### src/rtl/fir_l2_pkg.sv
// Shared types and constants for the L=2 fast-FIR input deinterleaver.
// The pair struct is sized by FIR_L2_DW; the deinterleaver's DATA_IN_WIDTH must equal it.
package fir_l2_pkg;

  localparam int FIR_L2_L  = 2;
  localparam int FIR_L2_DW = 16;

  // A sum of L samples grows by clog2(L) bits.
  function automatic int fir_l2_sum_w(input int data_w);
    return data_w + $clog2(FIR_L2_L);
  endfunction

  localparam int FIR_L2_SW = fir_l2_sum_w(FIR_L2_DW);

  typedef enum logic {
    PH_EVEN = 1'b0,
    PH_ODD  = 1'b1
  } fir_l2_phase_e;

  typedef struct packed {
    logic signed [FIR_L2_DW-1:0] even;
    logic signed [FIR_L2_DW-1:0] odd;
    logic signed [FIR_L2_SW-1:0] sum;
  } fir_l2_pair_t;

  localparam fir_l2_pair_t FIR_L2_PAIR_ZERO = '{
    even: {FIR_L2_DW{1'b0}},
    odd:  {FIR_L2_DW{1'b0}},
    sum:  {FIR_L2_SW{1'b0}}
  };

endpackage

### src/rtl/fir_l2_pair_fifo.sv
// First-word-fall-through FIFO of polyphase pairs; head reads as zero when empty.
// Full and empty are told apart by an extra pointer bit.
module fir_l2_pair_fifo
  import fir_l2_pkg::*;
#(
  parameter int DEPTH = 4
) (
  input  logic                     clk,
  input  logic                     reset_n,
  input  logic                     i_push,
  input  fir_l2_pair_t             i_push_data,
  input  logic                     i_pop,
  output fir_l2_pair_t             o_head,
  output logic                     o_full,
  output logic                     o_empty,
  output logic [$clog2(DEPTH):0]   o_level
);

  localparam int AW = $clog2(DEPTH);
  localparam logic [AW:0] PTR_ONE = {{AW{1'b0}}, 1'b1};

  fir_l2_pair_t r_mem [DEPTH];
  logic [AW:0]  r_wptr;
  logic [AW:0]  r_rptr;
  logic [AW:0]  r_level;
  logic         w_full;
  logic         w_empty;
  logic         w_do_push;
  logic         w_do_pop;

  assign w_empty   = (r_wptr == r_rptr);
  assign w_full    = (r_wptr[AW] != r_rptr[AW]) && (r_wptr[AW-1:0] == r_rptr[AW-1:0]);
  assign w_do_pop  = i_pop && !w_empty;
  // A push into a full FIFO is legal when the head leaves in the same cycle.
  assign w_do_push = i_push && (!w_full || w_do_pop);

  assign o_head  = w_empty ? FIR_L2_PAIR_ZERO : r_mem[r_rptr[AW-1:0]];
  assign o_full  = w_full;
  assign o_empty = w_empty;
  assign o_level = r_level;

  // Storage, pointers and occupancy.
  always_ff @(posedge clk or negedge reset_n) begin
    if (!reset_n) begin
      r_wptr  <= {(AW+1){1'b0}};
      r_rptr  <= {(AW+1){1'b0}};
      r_level <= {(AW+1){1'b0}};
      for (int i = 0; i < DEPTH; i++) begin
        r_mem[i] <= FIR_L2_PAIR_ZERO;
      end
    end else begin
      if (w_do_push) begin
        r_mem[r_wptr[AW-1:0]] <= i_push_data;
        r_wptr                <= r_wptr + PTR_ONE;
      end
      if (w_do_pop) begin
        r_rptr <= r_rptr + PTR_ONE;
      end
      case ({w_do_push, w_do_pop})
        2'b10:   r_level <= r_level + PTR_ONE;
        2'b01:   r_level <= r_level - PTR_ONE;
        default: r_level <= r_level;
      endcase
    end
  end

endmodule

### src/rtl/fir_l2_input_deinterleaver.sv
// Serial-to-polyphase feeder for the L=2 fast FIR: pairs samples, pre-adds, buffers pairs.
// Optional DEINT_PAIR_CNT_EN adds a 32-bit count of popped pairs on pair_count.
module fir_l2_input_deinterleaver
  import fir_l2_pkg::*;
#(
  parameter int DATA_IN_WIDTH   = FIR_L2_DW,
  parameter int PAIR_FIFO_DEPTH = 4
) (
  input  logic                               clk,
  input  logic                               reset_n,
  input  logic                               in_valid,
  output logic                               in_ready,
  input  logic [DATA_IN_WIDTH-1:0]           data_in,
  input  logic                               flush,
  output logic                               out_valid,
  input  logic                               out_ready,
  output logic [DATA_IN_WIDTH-1:0]           out_even,
  output logic [DATA_IN_WIDTH-1:0]           out_odd,
  output logic [DATA_IN_WIDTH:0]             out_sum,
  output logic [$clog2(PAIR_FIFO_DEPTH):0]   fifo_level
`ifdef DEINT_PAIR_CNT_EN
  ,
  output logic [31:0]                        pair_count
`endif
);

  localparam int W  = DATA_IN_WIDTH;
  localparam int LW = $clog2(PAIR_FIFO_DEPTH) + 1;

  fir_l2_phase_e  r_phase;
  logic [W-1:0]   r_hold;
  fir_l2_pair_t   w_push_pair;
  fir_l2_pair_t   w_head;
  logic           w_full;
  logic           w_empty;
  logic [LW-1:0]  w_level;
  logic           w_pop;
  logic           w_in_ready;
  logic           w_accept;
  logic           w_flush_push;
  logic           w_push;
  logic [W-1:0]   w_odd;
  logic [W:0]     w_sum;

  assign w_pop      = !w_empty && out_ready;
  assign w_in_ready = (r_phase == PH_EVEN) ? 1'b1 : (!w_full || w_pop);
  assign w_accept   = in_valid && w_in_ready;
  // A real odd sample takes priority; flush only closes the pair when no sample is offered.
  assign w_flush_push = (r_phase == PH_ODD) && !in_valid && flush && (!w_full || w_pop);
  assign w_push       = ((r_phase == PH_ODD) && w_accept) || w_flush_push;

  assign w_odd = in_valid ? data_in : {W{1'b0}};
  assign w_sum = {r_hold[W-1], r_hold} + {w_odd[W-1], w_odd};

  assign w_push_pair.even = r_hold;
  assign w_push_pair.odd  = w_odd;
  assign w_push_pair.sum  = w_sum;

  fir_l2_pair_fifo #(
    .DEPTH (PAIR_FIFO_DEPTH)
  ) u_pair_fifo (
    .clk         (clk),
    .reset_n     (reset_n),
    .i_push      (w_push),
    .i_push_data (w_push_pair),
    .i_pop       (w_pop),
    .o_head      (w_head),
    .o_full      (w_full),
    .o_empty     (w_empty),
    .o_level     (w_level)
  );

  // Phase FSM with the even-sample hold register.
  always_ff @(posedge clk or negedge reset_n) begin
    if (!reset_n) begin
      r_phase <= PH_EVEN;
      r_hold  <= {W{1'b0}};
    end else begin
      case (r_phase)
        PH_EVEN: begin
          if (w_accept) begin
            r_hold  <= data_in;
            r_phase <= PH_ODD;
          end
        end
        PH_ODD: begin
          if (w_push) begin
            r_phase <= PH_EVEN;
          end
        end
        default: r_phase <= PH_EVEN;
      endcase
    end
  end

  assign in_ready   = w_in_ready;
  assign out_valid  = !w_empty;
  assign out_even   = w_head.even;
  assign out_odd    = w_head.odd;
  assign out_sum    = w_head.sum;
  assign fifo_level = w_level;

`ifdef DEINT_PAIR_CNT_EN
  logic [31:0] r_pair_count;

  // Popped-pair counter, wraps naturally at 2^32.
  always_ff @(posedge clk or negedge reset_n) begin
    if (!reset_n) begin
      r_pair_count <= 32'd0;
    end else if (w_pop) begin
      r_pair_count <= r_pair_count + 32'd1;
    end else begin
      r_pair_count <= r_pair_count;
    end
  end

  assign pair_count = r_pair_count;
`endif

endmodule

### config.mk
export PLATFORM = asap7
export DESIGN_NAME = fir_l2_input_deinterleaver
export DESIGN_NICKNAME = d
export VERILOG_FILES = /design/src/rtl/fir_l2_pkg.sv /design/src/rtl/fir_l2_pair_fifo.sv /design/src/rtl/fir_l2_input_deinterleaver.sv
export SDC_FILE = /design/constraint.sdc
export NUM_CORES = 1
export LEC_CHECK = 0
export ABC_AREA = 1
export BUFFER_PORTS_ARGS = -buffer_cell BUFx2_ASAP7_75t_R
export CORE_UTILIZATION = 55
export CORNER = BC
export DETAILED_ROUTE_END_ITERATION = 8
export HOLD_SLACK_MARGIN = 12.0
export PLACE_DENSITY = 0.74
export SLEW_MARGIN = 15
export SYNTH_ARGS = -nofsm -noshare
export SYNTH_HDL_FRONTEND = slang
export SYNTH_SLANG_ARGS = --single-unit
### constraint.sdc
# times in ps, capacitances in fF
create_clock -name clk -period 400 [get_ports clk]
set_clock_uncertainty 15 [all_clocks]
set_input_delay 80 -clock clk [delete_from_list [all_inputs] [get_ports clk]]
set_output_delay 80 -clock clk [all_outputs]
set_load 0.5 [all_outputs]
==> results of run 1 <==
[registers in the layout, indices dropped and copies added, names as in the netlist]
signal and cells:
u_pair_fifo.r_mem 196, r_hold 16, u_pair_fifo.r_rptr 3, u_pair_fifo.r_wptr 3
u_pair_fifo.o_level 3, r_phase 1
[layout make-up]
| cell class | count | area share |
|---|---|---|
| clock buffers | 47 | 0.03367 |
| repair buffers | 124 | 0.05012 |
| inverters | 200 | 0.04278 |
| tie cells | 222 | 0.04701 |
| multi-input cells | 822 | 0.4000 |
| well taps | 134 | 0.01892 |
| flip-flops and latches | 222 | 0.4075 |
[cell usage after synthesis, drive strengths merged]
cell       count
XNOR2          6
INV          200
OR2            2
AND3           6
XOR2          29
DFFASRHQN    222
AO22          49
NOR3           1
NOR2         253
NAND3          5
AO21         216
NAND2         48
TIEHI          1
AOI21         65
OA21         107
AND2          12
OAI21         20
BUF           82
MAJ            1
FA             2
[cell families after synthesis]
| kind of cell | after synthesis | share of synthesized area |
|---|---|---|
| buffers and inverters | 282 | 0.08641 |
| AOI/OAI and AO/OA | 457 | 0.2532 |
| xor gates and xnor gates | 35 | 0.03099 |
| DFF | 222 | 0.4609 |
| and+or+nand+nor | 327 | 0.1653 |
| other | 1 | 0.0002396 |
| adders and majority gates | 3 | 0.002955 |
[power by group]
group / internal (W) / leakage (nW) / switching (W) / total [W]
Clock: 0.000432 / 5.85 / 0.000291 / 0.000724
Combinational: 0.00132 / 63.5 / 0.00144 / 0.00277
Sequential: 0.00134 / 25.0 / 0.000243 / 0.00159
[worst max path at each step]
stage	cells after the start	start	slack [ps]	endpoint
2_1_floorplan	13	in_valid	51	u_pair_fifo.r_mem[113]$_DFFE_PN0P_
3_3_place_gp	12	in_valid	15	u_pair_fifo.r_mem[113]$_DFFE_PN0P_
3_5_place_dp	12	in_valid	11	u_pair_fifo.r_mem[64]$_DFFE_PN0P_
4_1_cts	7	u_pair_fifo.r_rptr[0]$_DFFE_PN0P_	9	out_odd[6]
5_1_grt	7	u_pair_fifo.r_rptr[0]$_DFFE_PN0P_	2	out_odd[6]
6_report	7	u_pair_fifo.r_rptr[0]$_DFFE_PN0P_	13	out_odd[6]
[per-stage QoR]
step                      utilization  setup WS, ps  hold slack (ps)  total power, W  area, µm²
after floorplan                     -         50.54            25.92        0.003849      192.2
after global placement         0.6042         14.99            27.36        0.004345      198.3
final                          0.6293         12.51            9.418        0.005075      206.5
after global routing           0.6293         1.656            16.11        0.005264      206.5
after CTS                      0.6282         8.513            12.52        0.005088      206.2
after detailed placement       0.6042         11.10            27.44        0.004364      198.3
[critical path: stages, from the launching register on]
cell                     delay (ps)
DFFASRHQNx1_ASAP7_75t_R          55
BUFx4f_ASAP7_75t_R               28
XOR2x1_ASAP7_75t_R               22
NOR2x1_ASAP7_75t_R               14
NAND2x1_ASAP7_75t_R              10
BUFx4_ASAP7_75t_R                33
OA21x2_ASAP7_75t_R               26
BUFx2_ASAP7_75t_R                14
[routing by layer]
metal  part of all wire  global-route usage  wire length [µm]
M7                    0                   0                 0
M6                    0                   0                 0
M3                 0.49              0.2257              1799
M5                0.014             0.01267                50
M4                 0.13             0.02657               478
M2                 0.37              0.2759              1370
[timing repair]
action	CTS	global route
resized for setup	0	2
endpoints found under the hold margin	13	4
endpoints found under the setup margin	0	6
hold buffers	13	4
==> key figures, run 1 <==
STA
  • Post-Route Setup TNS: 0 ps
  • Worst slew margin relative to its limit: 0.2772
  • Fin crit period: 387.5 ps
  • FMAX: 2581 MHz
  • Max-slew violations: 0
  • Final Setup Violations: 0
  • Endpoints failing hold: 0
  • Slew at the pin closest to its max-slew limit: 231.3 ps
  • RSZ-0062 raised after global routing: false
  • Post-route fraction of the period consumed by the critical path: 0.9687

Cells and area
  • Number of diodes added for antenna fixing: 0
  • Count of non-filler cells in the finished layout: 1771
  • Footprint of the multi-input gates: 82.62 µm²
  • Leading cell type in the layout, fill and taps excluded: NOR2x1_ASAP7_75t_R
  • Syn-to-layout area delta: 13.13%
  • Filler Cell Count: 1725
  • Net total in the final layout: 1641
  • Commonest non-fill, non-tap cells in the layout: 248 x NOR2x1_ASAP7_75t_R, 222 x DFFASRHQNx1_ASAP7_75t_R, 222 x TIEHIx1_ASAP7_75t_R, 212 x AO21x1_ASAP7_75t_R, 194 x INVx1_ASAP7_75t_R
  • Layout cell share with drive strength beyond 1: 0.2162
  • Storage element area: 84.16 µm²

Clocking
  • TritonCTS clock tree: built
  • # Post-CTS Setup Buffers: 0
  • Clk slew on worst S/H paths: 12 ps
  • Cell at the root of the clock tree: BUFx4_ASAP7_75t_R
  • Number of clock sinks seen by CTS: 222
  • H-Tree Level Count: 1
  • Later-pin clock latency in the skew report: 72 ps
  • Maximum buffer depth of the clock tree: 3
  • Number of buffers added by the clock tree synthesis step: 26

Critical path
  • Largest fanout on the critical path: 33
  • Startpoint class of the critical path: register
  • Type of destination of the critical path: primary output
  • CP arrival: 292 ps
  • Critical register-to-register path endpoint: u_pair_fifo.r_mem[112]$_DFFE_PN0P_
  • Flop-to-flop setup slack: 68 ps
  • Required @ worst endpoint: 305 ps
  • R2R depth: 9
  • WS Path Type: reg2out
  • Startpoint of the worst register-to-register path: u_pair_fifo.r_rptr[0]$_DFFE_PN0P_

Synth
  • Number of warnings printed during yosys synthesis: 1
  • Top-area cell type share of the netlist area: 0.4609
  • Ranking of synthesized cells by area: DFFASRHQNx1_ASAP7_75t_R 46%, NOR2x1_ASAP7_75t_R 12%, AO21x1_ASAP7_75t_R 10%, OA21x2_ASAP7_75t_R 6.0%, INVx1_ASAP7_75t_R 4.7%
  • Number of different library cells in the post-synthesis netlist: 33
  • Combined area of all synthesized cells: 182.6 µm²
  • Sequential cell area fraction in the yosys report: 0.4609
  • Synthesized instance count: 1327
  • Syn Area/Cell: 0.1376 µm²
  • Cell type with the largest total area after synthesis: DFFASRHQNx1_ASAP7_75t_R
  • Register bit total from synthesis: 222

Detailed routing
  • Wire length reported by the detailed router: 3698 µm
  • Number of iterations in the first detailed-routing pass: 4
  • Average detailed-routed wire length per instance: 2.088 µm
  • DRC violation count after routing: 0
  • Number of nets still failing antenna checks after routing: 0
  • Average via count per standard cell: 6.881
  • Number of design-rule violations left by the first detailed-router iteration: 323
  • Count of vias placed by the detailed router: 12190

Place
  • PortBufs: 74
  • Detailed Place HPWL: 2514 µm
  • Placer's final routability congestion estimate: 0.5828
  • Instance count after placement with tap cells included: 1707

Floorplan
  • Die Span X: 20.22 µm
  • Die span in y: 20.22 µm
  • Starting density of the core: 0.5562
  • Total die area: 408.8 µm²
  • Core Region: 328.2 µm²
  • Number of rows created at floorplan: 67
  • I/O pins: 75

GRT
  • Pin count of the biggest net entering global routing: 71
  • Number of global-route vias before repair: 11190
  • Wire length of the first global-routing pass: 5847 µm
  • Overall global routing resource usage: 0.1107
  • Total overflow reported by the global router: 0

Hold path
  • Kind of path behind the tightest hold check: in2async

Power and ir drop
  • PwrDens: 24570 nW/µm²
  • Pleak: 94.36 nW
  • Worst voltage drop across the vdd grid: 7.847 mV

Status
  • Run status: finished clean

Flow run
  • MaxCap Viol Count: 0
Power figures use the tool's default switching activity.
==> run 2, diff against run 1 <==
CTS_BUF_LIST = BUFx4_ASAP7_75t_R BUFx8_ASAP7_75t_R BUFx16f_ASAP7_75t_R   (was unset)
==> key figures, run 2 (same netlist as run 1, synthesis figures left out) <==
Detailed routing
  • Number of nets still failing antenna checks after routing: 0 (unchanged)
  • Number of iterations in the first detailed-routing pass: 3 (-1)
  • DRC violation count after routing: 0 (unchanged)
  • Count of vias placed by the detailed router: 12250 (+0.48%)
  • Average via count per standard cell: 6.914 (+0.48%)
  • Number of design-rule violations left by the first detailed-router iteration: 313 (-3.1%)
  • Amount of wire on M3 after detailed routing: 1805 µm (+0.33%)
  • Average detailed-routed wire length per instance: 2.094 µm (+0.30%)
  • Wire length on M4: 481 µm (+0.63%)
  • M2 Routed Length: 1371 µm (about the same)
  • Wire length reported by the detailed router: 3709 µm (+0.30%)

Place
  • Total cell area at the placement stage: 198.3 µm² (unchanged)
  • Placer's final routability congestion estimate: 0.5828 (unchanged)
  • Detailed Place HPWL: 2514 µm (unchanged)
  • Instance count after placement with tap cells included: 1707 (unchanged)
  • PortBufs: 74 (unchanged)

Power and ir drop
  • PwrDens: 24520 nW/µm² (-0.20%)
  • Total design power: 0.005060 W (-0.29%)
  • Worst voltage drop across the vdd grid: 7.861 mV (+0.17%)
  • Pleak: 94.17 nW (-0.21%)

Floorplan
  • I/O pins: 75 (unchanged)
  • Core Region: 328.2 µm² (unchanged)
  • Number of rows created at floorplan: 67 (unchanged)
  • Die Span X: 20.22 µm (unchanged)
  • Starting density of the core: 0.5562 (unchanged)
  • Total die area: 408.8 µm² (unchanged)
  • Die span in y: 20.22 µm (unchanged)

GRT
  • Overall global routing resource usage: 0.1110 (+0.0002248)
  • Wire length of the first global-routing pass: 5855 µm (+0.14%)
  • Pin count of the biggest net entering global routing: 71 (unchanged)
  • Number of global-route vias before repair: 11170 (-0.15%)
  • Total overflow reported by the global router: 0 (unchanged)

STA
  • Endpoints failing hold: 0 (unchanged)
  • Max-slew violations: 0 (unchanged)
  • Fin crit period: 387.5 ps (-0.009600 ps)
  • Post-route fraction of the period consumed by the critical path: 0.9687 (about the same)
  • WHS: 8.263 ps (-1.156 ps)
  • FMAX: 2581 MHz (about the same)
  • Post-Route Setup TNS: 0 ps (unchanged)
  • Slew at the pin closest to its max-slew limit: 226.7 ps (-4.591 ps)
  • Worst slew margin relative to its limit: 0.2915 (+0.01435)
  • Final Setup Violations: 0 (unchanged)
  • RSZ-0062 raised after global routing: false

Critical path
  • WP buf/inv: 3 (unchanged)
  • Launch point of the worst path: u_pair_fifo.r_rptr[0]$_DFFE_PN0P_
  • Total number of cells along the worst setup path: 7 (unchanged)
  • WS Path Type: reg2out
  • Required @ worst endpoint: 305 ps (about the same)
  • Type of destination of the critical path: primary output
  • Library cell contributing the largest single delay on the critical path: DFFASRHQNx1_ASAP7_75t_R
  • Startpoint class of the critical path: register
  • Startpoint of the worst register-to-register path: u_pair_fifo.r_rptr[0]$_DFFE_PN0P_
  • Critical register-to-register path endpoint: u_pair_fifo.r_mem[86]$_DFFE_PN0P_
  • Largest stage delay, worst path: 55 ps (about the same)
  • Critical path's top delay family: buffers and inverters
  • CP arrival: 292 ps (about the same)
  • Largest fanout on the critical path: 33 (unchanged)
  • Chain of cells forming the critical path: BUFx4f, XOR2x1, NOR2x1, NAND2x1, BUFx4, OA21x2, BUFx2
  • R2R depth: 9 (unchanged)
  • End point of the critical path: out_odd[6]
  • Flop-to-flop setup slack: 62 ps (-7 ps)

Clocking
  • Clk slew on worst S/H paths: 12 ps (about the same)
  • # Post-CTS Setup Buffers: 0 (unchanged)
  • Number of buffers added by the clock tree synthesis step: 26 (unchanged)
  • Maximum buffer depth of the clock tree: 3 (unchanged)
  • H-Tree Level Count: 1 (unchanged)
  • TritonCTS clock tree: built
  • Number of clock sinks seen by CTS: 222 (unchanged)
  • Later-pin clock latency in the skew report: 72 ps (about the same)
  • Cell at the root of the clock tree: BUFx4_ASAP7_75t_R

Cells and area
  • Flip-flop count of the largest register after layout: 196 (unchanged)
  • Filler Cell Count: 1737 (+0.70%)
  • Leading cell type in the layout, fill and taps excluded: NOR2x1_ASAP7_75t_R
  • Syn-to-layout area delta: 13.03% (about the same)
  • Final Cell Area: 206.4 µm² (about the same)
  • Net total in the final layout: 1641 (unchanged)
  • Footprint of the multi-input gates: 82.62 µm² (unchanged)
  • Largest registers: u_pair_fifo.r_mem (196), r_hold (16)
  • Count of non-filler cells in the finished layout: 1771 (unchanged)
  • Most flop-heavy register: u_pair_fifo.r_mem
  • Layout cell share with drive strength beyond 1: 0.2162 (unchanged)
  • Commonest non-fill, non-tap cells in the layout: 248 x NOR2x1_ASAP7_75t_R, 222 x DFFASRHQNx1_ASAP7_75t_R, 222 x TIEHIx1_ASAP7_75t_R, 212 x AO21x1_ASAP7_75t_R, 194 x INVx1_ASAP7_75t_R
  • Storage element area: 84.16 µm² (unchanged)
  • Number of diodes added for antenna fixing: 0 (unchanged)

Status
  • Run status: finished clean

Flow run
  • MaxCap Viol Count: 0 (unchanged)

Hold path
  • Kind of path behind the tightest hold check: in2async
[run 2: changes by cell type in the layout (fill, tap and decap cells not counted), sizes merged]
cell / change
INV: +3
BUF: -3
[run 2: worst register-to-register path: stages (launching register included)]
cell and delay [ps]:
DFFASRHQNx1_ASAP7_75t_R 54, BUFx4f_ASAP7_75t_R 27, XOR2x1_ASAP7_75t_R 23, NOR2x1_ASAP7_75t_R 14
NAND2x1_ASAP7_75t_R 19, AND2x4_ASAP7_75t_R 22, AND3x2_ASAP7_75t_R 28, BUFx3_ASAP7_75t_R 49
NOR2x1_ASAP7_75t_R 62, AO21x1_ASAP7_75t_R 20
[run 2: repair_timing]
item / in CTS / in global routing
endpoints found under the setup margin: 0 / 6
gates resized for setup: 0 / 2
hold buffers: 14 / 3
endpoints found under the hold margin: 14 / 3
[run 2: final cells by class]
| class | count | area share |
|---|---|---|
| Inverter | 200 | 0.04281 |
| Tie cell | 222 | 0.04705 |
| Timing Repair Buffer | 124 | 0.05016 |
| Clock inverter | 3 | 0.0008478 |
| Tap cell | 134 | 0.01893 |
| Multi-Input combinational cell | 822 | 0.4004 |
| Sequential cell | 222 | 0.4078 |
| Clock buffer | 44 | 0.03201 |
[run 2: how the worst min path moves through the flow]
stage                                         end  slack, ps  cells after the start
6_report        u_pair_fifo.r_mem[52]$_DFFE_PN0P_          8                      2
5_1_grt                     r_hold[9]$_DFFE_PN0P_         16                      3
2_1_floorplan  u_pair_fifo.o_level[1]$_DFFE_PN0P_         26                      1
3_3_place_gp   u_pair_fifo.o_level[1]$_DFFE_PN0P_         27                      1
3_5_place_dp   u_pair_fifo.o_level[1]$_DFFE_PN0P_         27                      1
4_1_cts                     r_hold[1]$_DFFE_PN0P_         13                      2
[run 2: metal layers]
layer / GRT usage / vias to the layer above / part of all wire
M7: 0 / - / 0
M6: 0 / 0 / 0
M5: 0.01277 / 0 / 0.014
M4: 0.02772 / 67 / 0.13
M3: 0.2259 / 802 / 0.49
M2: 0.2757 / 6789 / 0.37
M1: - / 4587 / -
[run 2: through the flow]
step	setup WS [ps]	utilization
floorplan	50.54	-
CTS	8.831	0.6279
global placement	14.99	0.6042
finish	12.52	0.6287
detailed placement	11.10	0.6042
global route	1.467	0.6287
[run 2: where the power goes]
| part | switching (W) | internal, W | total [W] |
|---|---|---|---|
| sequential | 0.000243 | 0.00134 | 0.00159 |
| clock | 0.000292 | 0.000417 | 0.000709 |
| combinational | 0.00145 | 0.00132 | 0.00277 |
